`config.mk`:
```
export PLATFORM = asap7
export DESIGN_NAME = cci_test_rd_stream
export DESIGN_NICKNAME = d
export VERILOG_FILES = /design/src/rtl/cci_test_rd_stream.sv
export SDC_FILE = /design/constraint.sdc
export NUM_CORES = 1
export LEC_CHECK = 0
export ABC_AREA = 1
export BUFFER_PORTS_ARGS = -buffer_cell BUFx2_ASAP7_75t_R
export CAP_MARGIN = 0
export CORE_UTILIZATION = 50
export CORNER = WC
export DETAILED_ROUTE_END_ITERATION = 6
export PLACE_DENSITY = 0.85
export REMOVE_ABC_BUFFERS = 1
export SKIP_CTS_REPAIR_TIMING = 1
export SYNTH_ARGS = -nofsm -noshare
export SYNTH_HDL_FRONTEND = slang
export SYNTH_SLANG_ARGS = --single-unit
```
`constraint.sdc`:
```
# times in ps, capacitances in fF
create_clock -name clk -period 810 [get_ports clk]
set_clock_uncertainty 5 [all_clocks]
set_input_delay 40.5 -clock clk [delete_from_list [all_inputs] [get_ports clk]]
set_output_delay 40.5 -clock clk [all_outputs]
set_load 0.5 [all_outputs]
```
`src/rtl/cci_test_rd_stream.sv`:
```
// Sequential-read traffic engine: issues num_lines channel-0 line reads from a
// virtual base address, checks that responses return in order with the expected
// tag and payload, and reports completion, error and cycle statistics.
module cci_test_rd_stream #(
   parameter int unsigned MAX_OUTSTANDING = 64,
   parameter int unsigned LINE_ADDR_WIDTH = 42,
   parameter int unsigned CNT_WIDTH       = 32
) (
   input  logic                       clk,
   input  logic                       reset,
   input  logic                       start,
   input  logic [LINE_ADDR_WIDTH-1:0] base_line_addr,
   input  logic [CNT_WIDTH-1:0]       num_lines,
   input  logic                       c0_tx_almost_full,
   output logic                       c0_req_valid,
   output logic [LINE_ADDR_WIDTH-1:0] c0_req_addr,
   output logic [15:0]                c0_req_mdata,
   input  logic                       c0_rsp_valid,
   input  logic [15:0]                c0_rsp_mdata,
   input  logic [511:0]               c0_rsp_data,
   output logic                       busy,
   output logic                       done,
   output logic                       err,
   output logic [CNT_WIDTH-1:0]       first_err_idx,
   output logic [CNT_WIDTH-1:0]       rsp_count,
   output logic [CNT_WIDTH-1:0]       cycle_count
);

   // One extra bit so the counter can represent MAX_OUTSTANDING itself.
   localparam int unsigned OutW = $clog2(MAX_OUTSTANDING) + 1;

   typedef enum logic [1:0] {StIdle, StRun, StDrain, StDone} state_e;

   state_e                     state_q, state_d;
   logic [LINE_ADDR_WIDTH-1:0] base_q, base_d;
   logic [CNT_WIDTH-1:0]       nlines_q, nlines_d;
   logic [CNT_WIDTH-1:0]       issued_q, issued_d;
   logic [CNT_WIDTH-1:0]       rcvd_q, rcvd_d;
   logic [OutW-1:0]            outst_q, outst_d;
   logic                       req_valid_q, req_valid_d;
   logic [LINE_ADDR_WIDTH-1:0] req_addr_q, req_addr_d;
   logic [15:0]                req_mdata_q, req_mdata_d;
   logic                       err_q, err_d;
   logic [CNT_WIDTH-1:0]       first_err_idx_q, first_err_idx_d;
   logic [CNT_WIDTH-1:0]       rsp_count_q, rsp_count_d;
   logic [CNT_WIDTH-1:0]       cycle_count_q, cycle_count_d;
   logic                       active, issue, accept;

   assign active = (state_q == StRun) || (state_q == StDrain);

   // Next-state: FSM, request issue, response checking and counters.
   always_comb begin
      state_d         = state_q;
      base_d          = base_q;
      nlines_d        = nlines_q;
      issued_d        = issued_q;
      rcvd_d          = rcvd_q;
      outst_d         = outst_q;
      req_valid_d     = 1'b0;
      req_addr_d      = req_addr_q;
      req_mdata_d     = req_mdata_q;
      err_d           = err_q;
      first_err_idx_d = first_err_idx_q;
      rsp_count_d     = rsp_count_q;
      cycle_count_d   = cycle_count_q;
      issue           = 1'b0;
      accept          = 1'b0;

      unique case (state_q)
         StIdle, StDone: begin
            if (start) begin
               base_d          = base_line_addr;
               nlines_d        = num_lines;
               issued_d        = '0;
               rcvd_d          = '0;
               outst_d         = '0;
               err_d           = 1'b0;
               first_err_idx_d = '0;
               rsp_count_d     = '0;
               cycle_count_d   = '0;
               // A zero-length run skips issue and completes via DRAIN.
               state_d         = (num_lines == '0) ? StDrain : StRun;
            end
         end
         StRun: begin
            if (!c0_tx_almost_full && (outst_q < OutW'(MAX_OUTSTANDING)) &&
                (issued_q < nlines_q)) begin
               issue       = 1'b1;
               req_valid_d = 1'b1;
               req_addr_d  = base_q + LINE_ADDR_WIDTH'(issued_q);
               req_mdata_d = issued_q[15:0];
               issued_d    = issued_q + CNT_WIDTH'(1);
            end
            if (issued_d == nlines_q) state_d = StDrain;
         end
         StDrain: begin
            if (rcvd_q == nlines_q) state_d = StDone;
         end
         default: state_d = StIdle;
      endcase

      if (active && c0_rsp_valid) begin
         if (outst_q == '0) begin
            // Unsolicited response: flag it but do not count it.
            if (!err_q) begin
               err_d           = 1'b1;
               first_err_idx_d = rcvd_q;
            end
         end else begin
            accept      = 1'b1;
            rcvd_d      = rcvd_q + CNT_WIDTH'(1);
            rsp_count_d = rsp_count_q + CNT_WIDTH'(1);
            if (!err_q && ((c0_rsp_mdata != rcvd_q[15:0]) ||
                           (c0_rsp_data[63:0] != 64'(rcvd_q)))) begin
               err_d           = 1'b1;
               first_err_idx_d = rcvd_q;
            end
         end
      end

      if (issue && !accept)      outst_d = outst_q + OutW'(1);
      else if (!issue && accept) outst_d = outst_q - OutW'(1);

      if (active && (cycle_count_q != '1)) cycle_count_d = cycle_count_q + CNT_WIDTH'(1);
   end

   // State registers with synchronous reset.
   always_ff @(posedge clk) begin
      if (reset) begin
         state_q         <= StIdle;
         base_q          <= '0;
         nlines_q        <= '0;
         issued_q        <= '0;
         rcvd_q          <= '0;
         outst_q         <= '0;
         req_valid_q     <= 1'b0;
         req_addr_q      <= '0;
         req_mdata_q     <= '0;
         err_q           <= 1'b0;
         first_err_idx_q <= '0;
         rsp_count_q     <= '0;
         cycle_count_q   <= '0;
      end else begin
         state_q         <= state_d;
         base_q          <= base_d;
         nlines_q        <= nlines_d;
         issued_q        <= issued_d;
         rcvd_q          <= rcvd_d;
         outst_q         <= outst_d;
         req_valid_q     <= req_valid_d;
         req_addr_q      <= req_addr_d;
         req_mdata_q     <= req_mdata_d;
         err_q           <= err_d;
         first_err_idx_q <= first_err_idx_d;
         rsp_count_q     <= rsp_count_d;
         cycle_count_q   <= cycle_count_d;
      end
   end

   assign c0_req_valid  = req_valid_q;
   assign c0_req_addr   = req_addr_q;
   assign c0_req_mdata  = req_mdata_q;
   assign busy          = active;
   assign done          = (state_q == StDone);
   assign err           = err_q;
   assign first_err_idx = first_err_idx_q;
   assign rsp_count     = rsp_count_q;
   assign cycle_count   = cycle_count_q;

endmodule
```
* Word-level counts from Yosys, hierarchy flattened
Cells that the tools add are included.
Storage, ports and cells: register bits after elaboration 303, bits in latches 0, memory bits (writable) 0, ROM bits 0, memories 0
Cells by class: $add $sub $neg 7, multipliers 0, div/mod/pow operators 0, order comparisons 2, equal/unequal tests 11, shift operators 0, mux-type cells 39, bitwise gates (word level) 0, reductions and logical operators 28
Operator list (number):
- $mux W32 | 19
- $add A32 B1 Y32 const B | 4
- $eq A32 B32 Y1 | 2
- $ne A64 B32 Y1 | 1
- $pmux W32 S2 | 1
- $add A42 B32 Y42 | 1
- $logic_not A32 Y1 | 1
- $lt A32 B32 Y1 | 1
- $ne A32 B32 Y1 const B | 1
- $mux W7 | 4
- $ne A16 B16 Y1 | 1
- $mux W1 | 10
- $reduce_and A2 Y1 | 5
- $mux W2 | 4
- $add A7 B1 Y7 const B | 1
- $logic_and A1 B1 Y1 | 7
- $logic_not A7 Y1 | 1
- $lt A7 B7 Y1 const B | 1
- $sub A7 B1 Y7 const B | 1
- $pmux W2 S3 | 1
- $reduce_bool A2 Y1 | 3
- $reduce_bool A3 Y1 | 2
- $eq A2 B2 Y1 const B | 2
- $logic_not A1 Y1 | 4
- other kinds (7) | 9

* Logic depth before layout (Yosys ltp)
Gate-level depths: netlist of run 1.
depth in word-level cells 9, gate-level depth with buffers 21

* Least setup slack after synthesis of run 1
OpenSTA, ideal clock, no wires.
kind register to register, start point register issued_q[1], end point register req_addr_q[25], in the netlist c0_req_addr[25], library setup time 27.6 ps, arrival time 657.2 ps, data required time 777.4 ps, setup slack 120.3 ps, cell stages (with the launch flop) 18, buffers on the path 2, period minus slack after synthesis 689.7 ps, path through DFFHQNx1 BUFx2 INVx2 FAx1 INVx1 FAx1 INVx1 AO221x1 NAND2x1 INVx1 AO21x1 AO21x1 AO21x1 AOI21x1 OAI21x1 XOR2x2 OA211x2 BUFx2
Between the ends: longest elaborated chain between the ends 3, elaborated cells between the ends (all ways) 4, classes of those cells add/sub: 1; order compare: 1; reduce/logical: 2
Ends and longest elaborated chain:
- start, declared | line 37 | logic [CNT_WIDTH-1:0] issued_q, issued_d;
- start signal, assigned | line 147 | issued_q <= issued_d;
- $lt A32 B32 Y1 | line 87 | (issued_q < nlines_q)) begin
- $logic_and A1 B1 Y1 | line 86 | if (!c0_tx_almost_full && (outst_q < OutW'(MAX_OUTSTANDING)) &&
- $reduce_and A2 Y1 (no source line)
- end signal, assigned | line 151 | req_addr_q <= req_addr_d;
- end, declared | line 41 | logic [LINE_ADDR_WIDTH-1:0] req_addr_q, req_addr_d;
Parallel ways exist; a longest one is shown, timed or not. A chain may end at the register's enable or synchronous reset.

* Worst setup path after layout of run 1
start point register issued_q[29], end point register state_q[0]
Between the ends: longest elaborated chain between the ends 7, elaborated cells between the ends (all ways) 8, classes of those cells add/sub: 1; order compare: 1; eq/ne: 2; mux: 2; reduce/logical: 2
Ends and longest elaborated chain:
- $lt A32 B32 Y1 | line 87
- $logic_and A1 B1 Y1 | line 86
- $mux W32 * | line 86
- $mux W32 * | line 69 | unique case (state_q)
- $eq A32 B32 Y1 * | line 94 | if (issued_d == nlines_q) state_d = StDrain;
- $ne A2 B1 Y1 (no source line) *
- $reduce_and A3 Y1 (no source line) *
- end signal, assigned | line 130 | state_q <= StIdle;
- end signal, assigned | line 144 | state_q <= state_d;
- end, declared | line 34 | state_e state_q, state_d;
Mark *: on every way between the ends. The rest lies on a longest branch, timed or not. The select of a mux whose other input is x is not followed.

==> summary.md, run 1 <==
| Metric | Value |
|---|---|
| Root Driver | `BUFx8` |
| Number of max-cap violations | `0` |
| Die Ht | `28.2 um` |
| RSZ-0062 raised after global routing | `no` |
| Power Density | `3730 nW/um^2` |
| Minimum clock period | `779 ps` |
| Reg clk slew, reported paths | `27 ps` |
| Vias in the first global route | `23,400` |
| Reg2Reg Setup Slack | `31 ps` |
| # rows | `96` |
| Crit path DAT | `885 ps` |
| Initial DRT Pass Iterations | `4` |
| First-pass GRT wire length | `12,200 um` |
| Max Fanout on Critical Path | `9` |
| Largest cells by area after synthesis | `DFFHQNx1, NAND2x1, NOR2x1, OA21x2, AOI21x1` |
| Vias/cell | `7.25` |
| CP max stage cell | `DFFHQNx1` |
| Post-route cell area | `393 um^2` |
| Maximum clock rate | `1280 MHz` |
| Final TNS setup | `0 ps` |
| Core area | `679 um^2` |
| Worst R2R Path Depth | `19` |
| Clock latency on the worst-skew pair | `140 ps` |
| Initial Utilization | `0.507` |
| Post-DP Area | `366 um^2` |
| Fin crit share | `0.962` |
| Combinational share of power | `0.454` |
| Netlist cell types | `45` |
| Register bit count reported by yosys | `303` |
| Final Hold Fails | `0` |
| Die footprint | `798 um^2` |
| # port buffers | `316` |
| Worst R2R End | `state_q[0]$_SDFFE_PP0P_` |
| YS warnings | `1` |
| Max-slew violations | `0` |
| Final Routed Wirelength | `8280 um` |
| CTS buffer count | `20` |
| Antenna-violating nets left | `0` |
| Worst Hold End | `first_err_idx[31]$_SDFF_PP0_` |
| CP peak stage delay | `110 ps` |
| Worst r2r src | `issued_q[29]$_SDFFE_PP0P_` |
| NetSw | `0.563 mW` |
| XOR/XNOR Fraction of Synth Area | `0.0937` |
| Status | `finished, final reports clean` |
| Clock Sink Count | `303` |
| Register area share after synthesis | `0.257` |
| Detailed Place HPWL | `6230 um` |
| Fill count | `3,430` |
| Multi-input gate area | `221 um^2` |
| Via count | `27,000` |
| Clock Power Share | `0.220` |
| Compound-Gate Fraction of Synth Area | `0.259` |
| Register Area | `88.4 um^2` |
| Final WS setup | `30.8 ps` |
| Min-Delay Startpoint | `start` |
| Crit path kind | `reg2reg` |
| Leak Pwr | `5250 nW` |
| Syn Area/Cell | `0.115 um^2` |
| H-tree levels | `1` |
| Grt total ovfl | `0` |
| Mapped Cells | `3,005` |
| CTS tree | `built` |
| Relative slew slack | `0.153` |
| Max VDD drop | `2.04 mV` |
| Synth area leader | `DFFHQNx1` |
| Commonest non-fill, non-tap cells in the layout | `BUFx2, INVx1, NAND2x1` |
| Wire per inst | `2.22 um` |
| Largest family of logic cells by synthesized area | `simple AND/OR/NAND/NOR gates` |
| Top-area cell type share of the netlist area | `0.257` |
| Synthesized area | `344 um^2` |
| Largest net degree at the start of global routing | `77` |
| Switching share of power | `0.384` |
| Area grow syn2layout | `14.2%` |
| Placed instance count | `3,453` |
| Critical Path Start Type | `flip-flop` |
| Chip Width | `28.2 um` |
| Seq pwr share | `0.327` |
| DRC | `0` |
| Post-synthesis simple-gate area fraction | `0.288` |
| Ratio of cells with drive above 1 in the final layout | `0.384` |
| Fin cells | `3,722` |
| Most common cell after layout, fill and taps aside | `BUFx2` |
| Pint | `0.898 mW` |
| Hold Crit Class | `in2reg` |
| CTS Buffer Depth | `3` |
| GRT Util Overall | `0.118` |
| Slew at the pin with the worst max-slew slack | `271 ps` |
| Hold path depth | `5` |
| Final layout net count | `4,076` |
| GPL Wtd Cong | `0.608` |
| DR iter-0 viols | `455` |
| Adder-cell share of the synthesized area | `0.00157` |
| Pre-CTS WS | `7.18 ps` |
| Diodes inserted | `0` |
| Critical Path RT | `916 ps` |
| Worst-path cell chain | `INVx3 -> NOR2x1 -> NOR2x2 -> NAND2x1 -> NOR2x1 -> AOI21x1 -> OAI21x1 -> INVx3 -> BUFx2 -> AOI21x1 -> OAI21x1 -> NAND2x1 -> NAND2x1 -> NOR2x1 -> NAND2x1 -> NOR2x1 -> AOI21x1 -> OAI21x1 -> AOI21x1` |
| Final setup vio count | `0` |
| I/O pin cnt | `765` |
| Setup crit end kind | `flip-flop` |
==> sequential cells by signal, summed over array words and instances (netlist names) <==
name           cells
rcvd_q            32
c0_req_mdata      16
first_err_idx     32
cycle_count       32
outst_q            7
state_q            2
err                1
issued_q          32
c0_req_addr       42
c0_req_valid       1
rsp_count         32
base_q            42
nlines_q          32
==> worst max-delay path: cells and delay by family (launching register included) <==
family	cells	cell delay (ps)
simple gates	9	229
compound gates	7	242
buf+inv	3	157
flops	1	110
==> layout make-up <==
type                    instances  area share
clock buffers                  26      0.0204
clock inverters                10     0.00564
inverters                     398      0.0457
multi-input cells            2089       0.562
flip-flops and latches        303       0.225
well taps                     241      0.0179
repair buffers                655       0.124
==> cell usage after synthesis, drive strengths merged <==
| cell type | n |
|---|---|
| AO21 | 181 |
| OA21 | 240 |
| OAI21 | 117 |
| MAJ | 1 |
| OR4 | 25 |
| AND4 | 23 |
| DFFHQN | 303 |
| NOR3 | 16 |
| AO221 | 9 |
| OA211 | 32 |
| AND3 | 106 |
| INV | 398 |
| XOR2 | 126 |
| AO22 | 5 |
| AND5 | 13 |
| AO31 | 1 |
| NOR2 | 307 |
| BUF | 215 |
| NAND2 | 352 |
| OAI22 | 5 |
| OR3 | 41 |
| OR2 | 3 |
| AOI211 | 11 |
| OR5 | 5 |
| XNOR2 | 75 |
| AND2 | 125 |
| OA22 | 4 |
| NAND3 | 42 |
| AO32 | 33 |
| AOI21 | 189 |
| FA | 2 |
==> layer usage <==
metal	wire length, um	GRT usage
M2	3120	0.285
M3	3780	0.226
M4	1210	0.0462
M5	165	0.0156
M6	3	0
M7	0	0
==> worst max-delay path by stage <==
stage | from | endpoint | slack [ps]
after floorplan | state_q[1]$_SDFFE_PP0P_ | cycle_count[10]$_SDFFE_PP0P_ | -1149
after global placement | issued_q[29]$_SDFFE_PP0P_ | state_q[0]$_SDFFE_PP0P_ | 15
after CTS | issued_q[29]$_SDFFE_PP0P_ | c0_req_addr[7]$_SDFFE_PP0P_ | -10
after global routing | issued_q[29]$_SDFFE_PP0P_ | state_q[0]$_SDFFE_PP0P_ | 0.6
final | issued_q[29]$_SDFFE_PP0P_ | state_q[0]$_SDFFE_PP0P_ | 31
after detailed placement | issued_q[29]$_SDFFE_PP0P_ | state_q[0]$_SDFFE_PP0P_ | 7
==> logic make-up after synthesis <==
logic type,Yosys count
compound gates,827
xor+xnor,201
fa+ha+maj,3
buf+inv,613
flops,303
simple gates,1058
==> power groups by stage <==
stage	Sequential [mW]	Clock (mW)	Combinational, mW
floorplan	0.494	0	0.502
global placement	0.490	0	0.624
detailed placement	0.491	0	0.628
CTS	0.478	0.324	0.631
global route	0.482	0.334	0.695
finish	0.479	0.322	0.665
==> per-stage QoR <==
| step | utilization | power (mW) | hold WS, ps |
|---|---|---|---|
| 2_1_floorplan | - | 0.995 | 26.8 |
| 3_3_place_gp | 0.539 | 1.11 | 73.0 |
| 3_5_place_dp | 0.539 | 1.12 | 74.4 |
| 4_1_cts | 0.554 | 1.43 | -72.2 |
| 5_1_grt | 0.579 | 1.51 | 3.66 |
| 6_report | 0.579 | 1.47 | 7.81 |
Note: power is estimated with default switching activity, not from simulation.
==> run 2: changes to the inputs <==
CORE_MARGIN = 1.5   (was default)
SETUP_SLACK_MARGIN = 2.0   (was default)
clock period = 738 ps   (was 810 ps; I/O delays follow)
==> run 2 against run 1 <==
Effect of this change: power up 10%; final area rose by 1.2%; non-clock buffer count increased by 66; sequential share of layout area down 0.28 points; setup slack lost 16 ps; critical path depth is 4 lower; critical endpoint is now cycle_count[21]$_SDFFE_PP0P_.
==> summary.md, run 2 (same netlist as run 1, synthesis figures left out) <==
| Metric | Value |
|---|---|
| Status | `finished, final reports clean` |
| Reg clk slew, reported paths | `25 ps (-2 ps)` |
| Clock latency on the worst-skew pair | `137 ps (-4 ps)` |
| GRT Util Overall | `0.112 (-0.00557)` |
| Most common cell after layout, fill and taps aside | `BUFx2` |
| Diodes inserted | `0 (unchanged)` |
| GRT M3 Usage | `0.209 (-0.0167)` |
| Detailed Place HPWL | `6550 um (+5.1%)` |
| GPL Wtd Cong | `0.593 (-2.6%)` |
| Ratio of cells with drive above 1 in the final layout | `0.397 (+0.0128)` |
| Relative slew slack | `0.148 (-0.00564)` |
| Initial Utilization | `0.507 (unchanged)` |
| Maximum clock rate | `1380 MHz (+7.8%)` |
| Minimum clock period | `723 ps (-56.2 ps)` |
| Reg2Reg Setup Slack | `15 ps (-16 ps)` |
| Via count | `27,500 (+1.7%)` |
| First-pass GRT wire length | `12,500 um (+2.3%)` |
| Setup crit end kind | `flip-flop` |
| Post-route cell area | `398 um^2 (+1.2%)` |
| Final Routed Wirelength | `8640 um (+4.4%)` |
| Hold Crit Class | `in2reg` |
| # rows | `96 (unchanged)` |
| Area grow syn2layout | `15.6%` |
| Number of max-cap violations | `0 (unchanged)` |
| Commonest non-fill, non-tap cells in the layout | `BUFx2, INVx1, NAND2x1` |
| Core area | `679 um^2 (unchanged)` |
| Crit path DAT | `838 ps (-47 ps)` |
| Grt total ovfl | `0 (unchanged)` |
| Final Hold Fails | `0 (unchanged)` |
| # port buffers | `316 (unchanged)` |
| CTS tree | `built` |
| Vias in the first global route | `23,300 (-0.21%)` |
| Initial DRT Pass Iterations | `5 (+1)` |
| Total design power | `1.62 mW (+10%)` |
| Critical Path RT | `853 ps (-63 ps)` |
| GRT Max-Usage Layer | `M2` |
| Final TNS setup | `0 ps (unchanged)` |
| Crit path kind | `reg2reg` |
| Max VDD drop | `2.15 mV (+5.6%)` |
| Die Ht | `29.2 um (+3.5%)` |
| DR iter-0 viols | `516 (+13%)` |
| CTS Buffer Depth | `3 (unchanged)` |
| Clock Sink Count | `303 (unchanged)` |
| Max-slew violations | `0 (unchanged)` |
| Slew at the pin with the worst max-slew slack | `273 ps (+1.81 ps)` |
| Max Fanout on Critical Path | `8 (-1)` |
| Root Driver | `BUFx8` |
| Antenna-violating nets left | `0 (unchanged)` |
| Critical Path Start Type | `flip-flop` |
| Final setup vio count | `0 (unchanged)` |
| H-tree levels | `1 (unchanged)` |
| I/O pin cnt | `765 (unchanged)` |
| Vias/cell | `7.25 (about the same)` |
| Wire per inst | `2.28 um (+2.5%)` |
| Leak Pwr | `5380 nW (+2.3%)` |
| Chip Width | `29.2 um (+3.5%)` |
| Fin crit share | `0.980 (+0.0177)` |
| Die footprint | `855 um^2 (+7.2%)` |
| Grt M4 use | `0.0473 (+0.00104)` |
| RSZ-0062 raised after global routing | `yes` |
| Grt M2 use | `0.274 (-0.0116)` |
| Power Density | `4060 nW/um^2 (+8.9%)` |
| Final layout net count | `4,144 (+1.7%)` |
| CTS buffer count | `21 (+5.0%)` |
| DRC | `0 (unchanged)` |
| Largest net degree at the start of global routing | `79 (+2.6%)` |
| Post-DP Area | `370 um^2 (+1.2%)` |
run 2: final timing paths:
path | from | end | cells past startpoint
max reg2reg | cycle_count[1]$_SDFFE_PP0P_ | cycle_count[21]$_SDFFE_PP0P_ | 15
min | num_lines[19] | nlines_q[19]$_SDFFE_PP0P_ | 4
max | cycle_count[1]$_SDFFE_PP0P_ | cycle_count[21]$_SDFFE_PP0P_ | 15
min reg2reg | c0_req_addr[1]$_SDFFE_PP0P_ | c0_req_addr[1]$_SDFFE_PP0P_ | 1
run 2: final cells by class:
| type | count | area [um^2] |
|---|---|---|
| Fill cell | 3442 | 281 |
| Multi-Input combinational cell | 2089 | 221 |
| Sequential cell | 303 | 88.4 |
| Timing Repair Buffer | 721 | 54.4 |
| Inverter | 398 | 18.0 |
| Clock buffer | 30 | 8.22 |
| Tap cell | 241 | 7.03 |
| Clock inverter | 6 | 0.875 |
| Timing Repair inverter | 1 | 0.102 |
run 2: worst max-delay path, stage by stage (launching register included):
cell and delay [ps]:
DFFHQNx1 101, NOR2x2 30, AND3x1 58, AND3x2 58, AND2x4 37, NAND2x2 19, NOR2x2 28, AND3x4 55
AND2x4 36, AND4x2 63, INVx1 21, OAI21x1 36, NAND2x2 44, BUFx3 55, AO21x1 37, NOR2x1 17
run 2: per-stage QoR:
step,worst slack (ps),hold slack (ps),cells,utilization
after floorplan,-1221,23.2,2790,-
after global placement,-4.72,72.9,3503,0.545
after detailed placement,-9.49,73.7,3503,0.545
after CTS,-15.0,-70.5,3539,0.559
after global routing,-9.85,2.91,3789,0.586
final,15.0,9.39,3789,0.586
run 2: routing by layer:
metal / share of wire / wire, um / up-vias
M1: - / - / 10800
M5: 0.022 / 194 / 2
M6: 0 / 0 / 0
M4: 0.17 / 1430 / 157
M3: 0.45 / 3870 / 2019
M2: 0.36 / 3150 / 14500
M7: 0 / 0 / -
run 2: power by group:
| part | switching, mW | internal, mW | leakage (nW) |
|---|---|---|---|
| Combinational | 0.421 | 0.332 | 4400 |
| Sequential | 0.0438 | 0.477 | 792 |
| Clock | 0.149 | 0.189 | 189 |
| Total | 0.614 | 0.998 | 5380 |
==> run 3: changes to the inputs <==
--- a/config.mk
+++ b/config.mk
@@ -11,6 +11,6 @@
 export CORE_MARGIN = 1.5
-export CORE_UTILIZATION = 50
+export CORE_UTILIZATION = 49
 export CORNER = WC
 export DETAILED_ROUTE_END_ITERATION = 6
-export PLACE_DENSITY = 0.85
+export PLACE_DENSITY = 0.86
 export REMOVE_ABC_BUFFERS = 1
==> constraint.sdc (replaced) <==
# times in ps, capacitances in fF
create_clock -name clk -period 605 [get_ports clk]
set_clock_uncertainty 5 [all_clocks]
set_input_delay 60.5 -clock clk [delete_from_list [all_inputs] [get_ports clk]]
set_output_delay 60.5 -clock clk [all_outputs]
set_load 0.5 [all_outputs]
==> run 3 against run 2 <==
Effect of this change: the run now ends with negative setup slack unresolved; routed wire length up 6.9%; non-clock buffer count is 198 higher; setup slack lost 120 ps; final area rose by 5.3%; fmax is 2.4% higher; count of clock-buffer cells in the layout fell by 1; die area is 1.8% higher; critical path type unchanged.
==> summary.md, run 3 (same netlist as run 1, synthesis figures left out) <==
| Metric | Value |
|---|---|
| Failing checks | `negative setup slack` |
| Ratio of cells with drive above 1 in the final layout | `0.443 (+0.0455)` |
| Root Driver | `BUFx8` |
| Worst R2R Path Depth | `19 (+4)` |
| Initial Utilization | `0.497 (-0.0104)` |
| Wire per inst | `2.31 um (+1.5%)` |
| Clock latency on the worst-skew pair | `136 ps (about the same)` |
| Crit path DAT | `815 ps (-23 ps)` |
| Hold path depth | `3 (-1)` |
| Die footprint | `871 um^2 (+1.8%)` |
| Final Routed Wirelength | `9240 um (+6.9%)` |
| Diodes inserted | `0 (unchanged)` |
| Final setup vio count | `103 (+103)` |
| Max-slew violations | `0 (unchanged)` |
| Max VDD drop | `2.76 mV (+28%)` |
| CTS Buffer Depth | `3 (unchanged)` |
| Fin crit share | `1.17 (+0.187)` |
| Chip Width | `29.5 um (+0.91%)` |
| Hold Crit Class | `in2reg` |
| I/O pin cnt | `765 (unchanged)` |
| Maximum clock rate | `1420 MHz (+2.4%)` |
| Final WS setup | `-101 ps (-116 ps)` |
| Max Fanout on Critical Path | `10 (+2)` |
| Number of max-cap violations | `0 (unchanged)` |
| Minimum clock period | `706 ps (-17.0 ps)` |
| Crit path kind | `reg2reg` |
| GRT Util Overall | `0.116 (+0.00415)` |
| Power Density | `4830 nW/um^2 (+19%)` |
| Critical Path Start Type | `flip-flop` |
| # rows | `97 (+1.0%)` |
| Vias/cell | `7.23 (-0.17%)` |
| Clock Sink Count | `303 (unchanged)` |
| Slew at the pin with the worst max-slew slack | `280 ps (+7.69 ps)` |
| Initial DRT Pass Iterations | `4 (-1)` |
| Fill count | `3,266 (-5.1%)` |
| GPL Wtd Cong | `0.626 (+5.6%)` |
| Total design power | `2.03 mW (+25%)` |
| RSZ-0062 raised after global routing | `yes` |
| CTS tree | `built` |
| Die Ht | `29.5 um (+0.91%)` |
| First-pass GRT wire length | `13,100 um (+4.8%)` |
| Final Hold Fails | `0 (unchanged)` |
| Setup crit end kind | `flip-flop` |
| CTS buffer count | `20 (-4.8%)` |
| Vias in the first global route | `24,900 (+6.6%)` |
| Grt total ovfl | `0 (unchanged)` |
| Final hold slack | `7.61 ps (-1.78 ps)` |
| Most common cell after layout, fill and taps aside | `BUFx2` |
| DR iter-0 viols | `467 (-9.5%)` |
| DRC | `0 (unchanged)` |
| Critical Path RT | `714 ps (-139 ps)` |
| H-tree levels | `1 (unchanged)` |
| Final layout net count | `4,344 (+4.8%)` |
| Status | `finished with violations` |
| Area grow syn2layout | `21.8%` |
| Commonest non-fill, non-tap cells in the layout | `BUFx2, INVx1, NAND2x1` |
| # port buffers | `316 (unchanged)` |
| Antenna-violating nets left | `0 (unchanged)` |
| Relative slew slack | `0.124 (-0.0240)` |
| Detailed Place HPWL | `6970 um (+6.4%)` |
| Core area | `693 um^2 (+2.1%)` |
| Via count | `28,900 (+5.1%)` |
| Reg clk slew, reported paths | `22 ps (-3 ps)` |
| Leak Pwr | `5910 nW (+10%)` |
| Largest net degree at the start of global routing | `56 (-29%)` |
[run 3: worst paths after layout]
check / from / to / slack, ps
min: num_lines[19] / nlines_q[19]$_SDFFE_PP0P_ / 8
max reg2reg: nlines_q[7]$_SDFFE_PP0P_ / state_q[0]$_SDFFE_PP0P_ / -101
max: nlines_q[7]$_SDFFE_PP0P_ / state_q[0]$_SDFFE_PP0P_ / -101
min reg2reg: c0_req_addr[1]$_SDFFE_PP0P_ / c0_req_addr[1]$_SDFFE_PP0P_ / 73
[run 3: per-stage QoR]
step / worst slack [ps] / instance area (um^2) / util / TNS, ps / instances
2_1_floorplan: -1354 / 327 / - / -254232 / 2790
3_3_place_gp: -71.1 / 389 / 0.562 / -2944 / 3742
3_5_place_dp: -81.0 / 389 / 0.562 / -3468 / 3742
4_1_cts: -94.1 / 398 / 0.574 / -4135 / 3777
5_1_grt: -113 / 419 / 0.605 / -6277 / 3991
6_report: -101 / 419 / 0.605 / -4510 / 3991
[run 3: cell type report]
class / count / area, um^2 / share of cell area
Clock buffer: 29 / 7.16 / 0.0171
Clock inverter: 6 / 1.34 / 0.00320
Inverter: 398 / 18.4 / 0.0438
Multi-Input combinational cell: 2089 / 224 / 0.534
Sequential cell: 303 / 88.4 / 0.211
Tap cell: 243 / 7.09 / 0.0169
Timing Repair Buffer: 919 / 72.8 / 0.174
Timing Repair inverter: 4 / 0.350 / 0.000834
[run 3: critical path, stage by stage, from the launching register on]
cell,delay [ps]
DFFHQNx1,104
BUFx3,44
XOR2x2,53
NOR2x2,20
AOI21x1,29
OAI21x1,26
NAND2x1,24
AOI21x1,32
BUFx3,41
NOR2x2,19
BUFx6f,39
NOR2x1,31
OAI21x1,29
AOI21x1,24
NAND2x1,22
NOR2x1,23
NAND2x1,23
OAI21x1,26
NAND3x1,44
AOI21x1,20
[run 3: per-layer routing]
layer	global-route usage	routed length, um	up-vias
M1	-	-	11200
M2	0.281	3230	15200
M3	0.221	4220	2306
M4	0.0474	1580	186
M5	0.0183	208	4
M6	0	3	0
M7	0	0	-
[run 3: where the power goes]
group	internal [mW]	switching [mW]
combinational	0.454	0.557
clock	0.198	0.182
sequential	0.582	0.0494
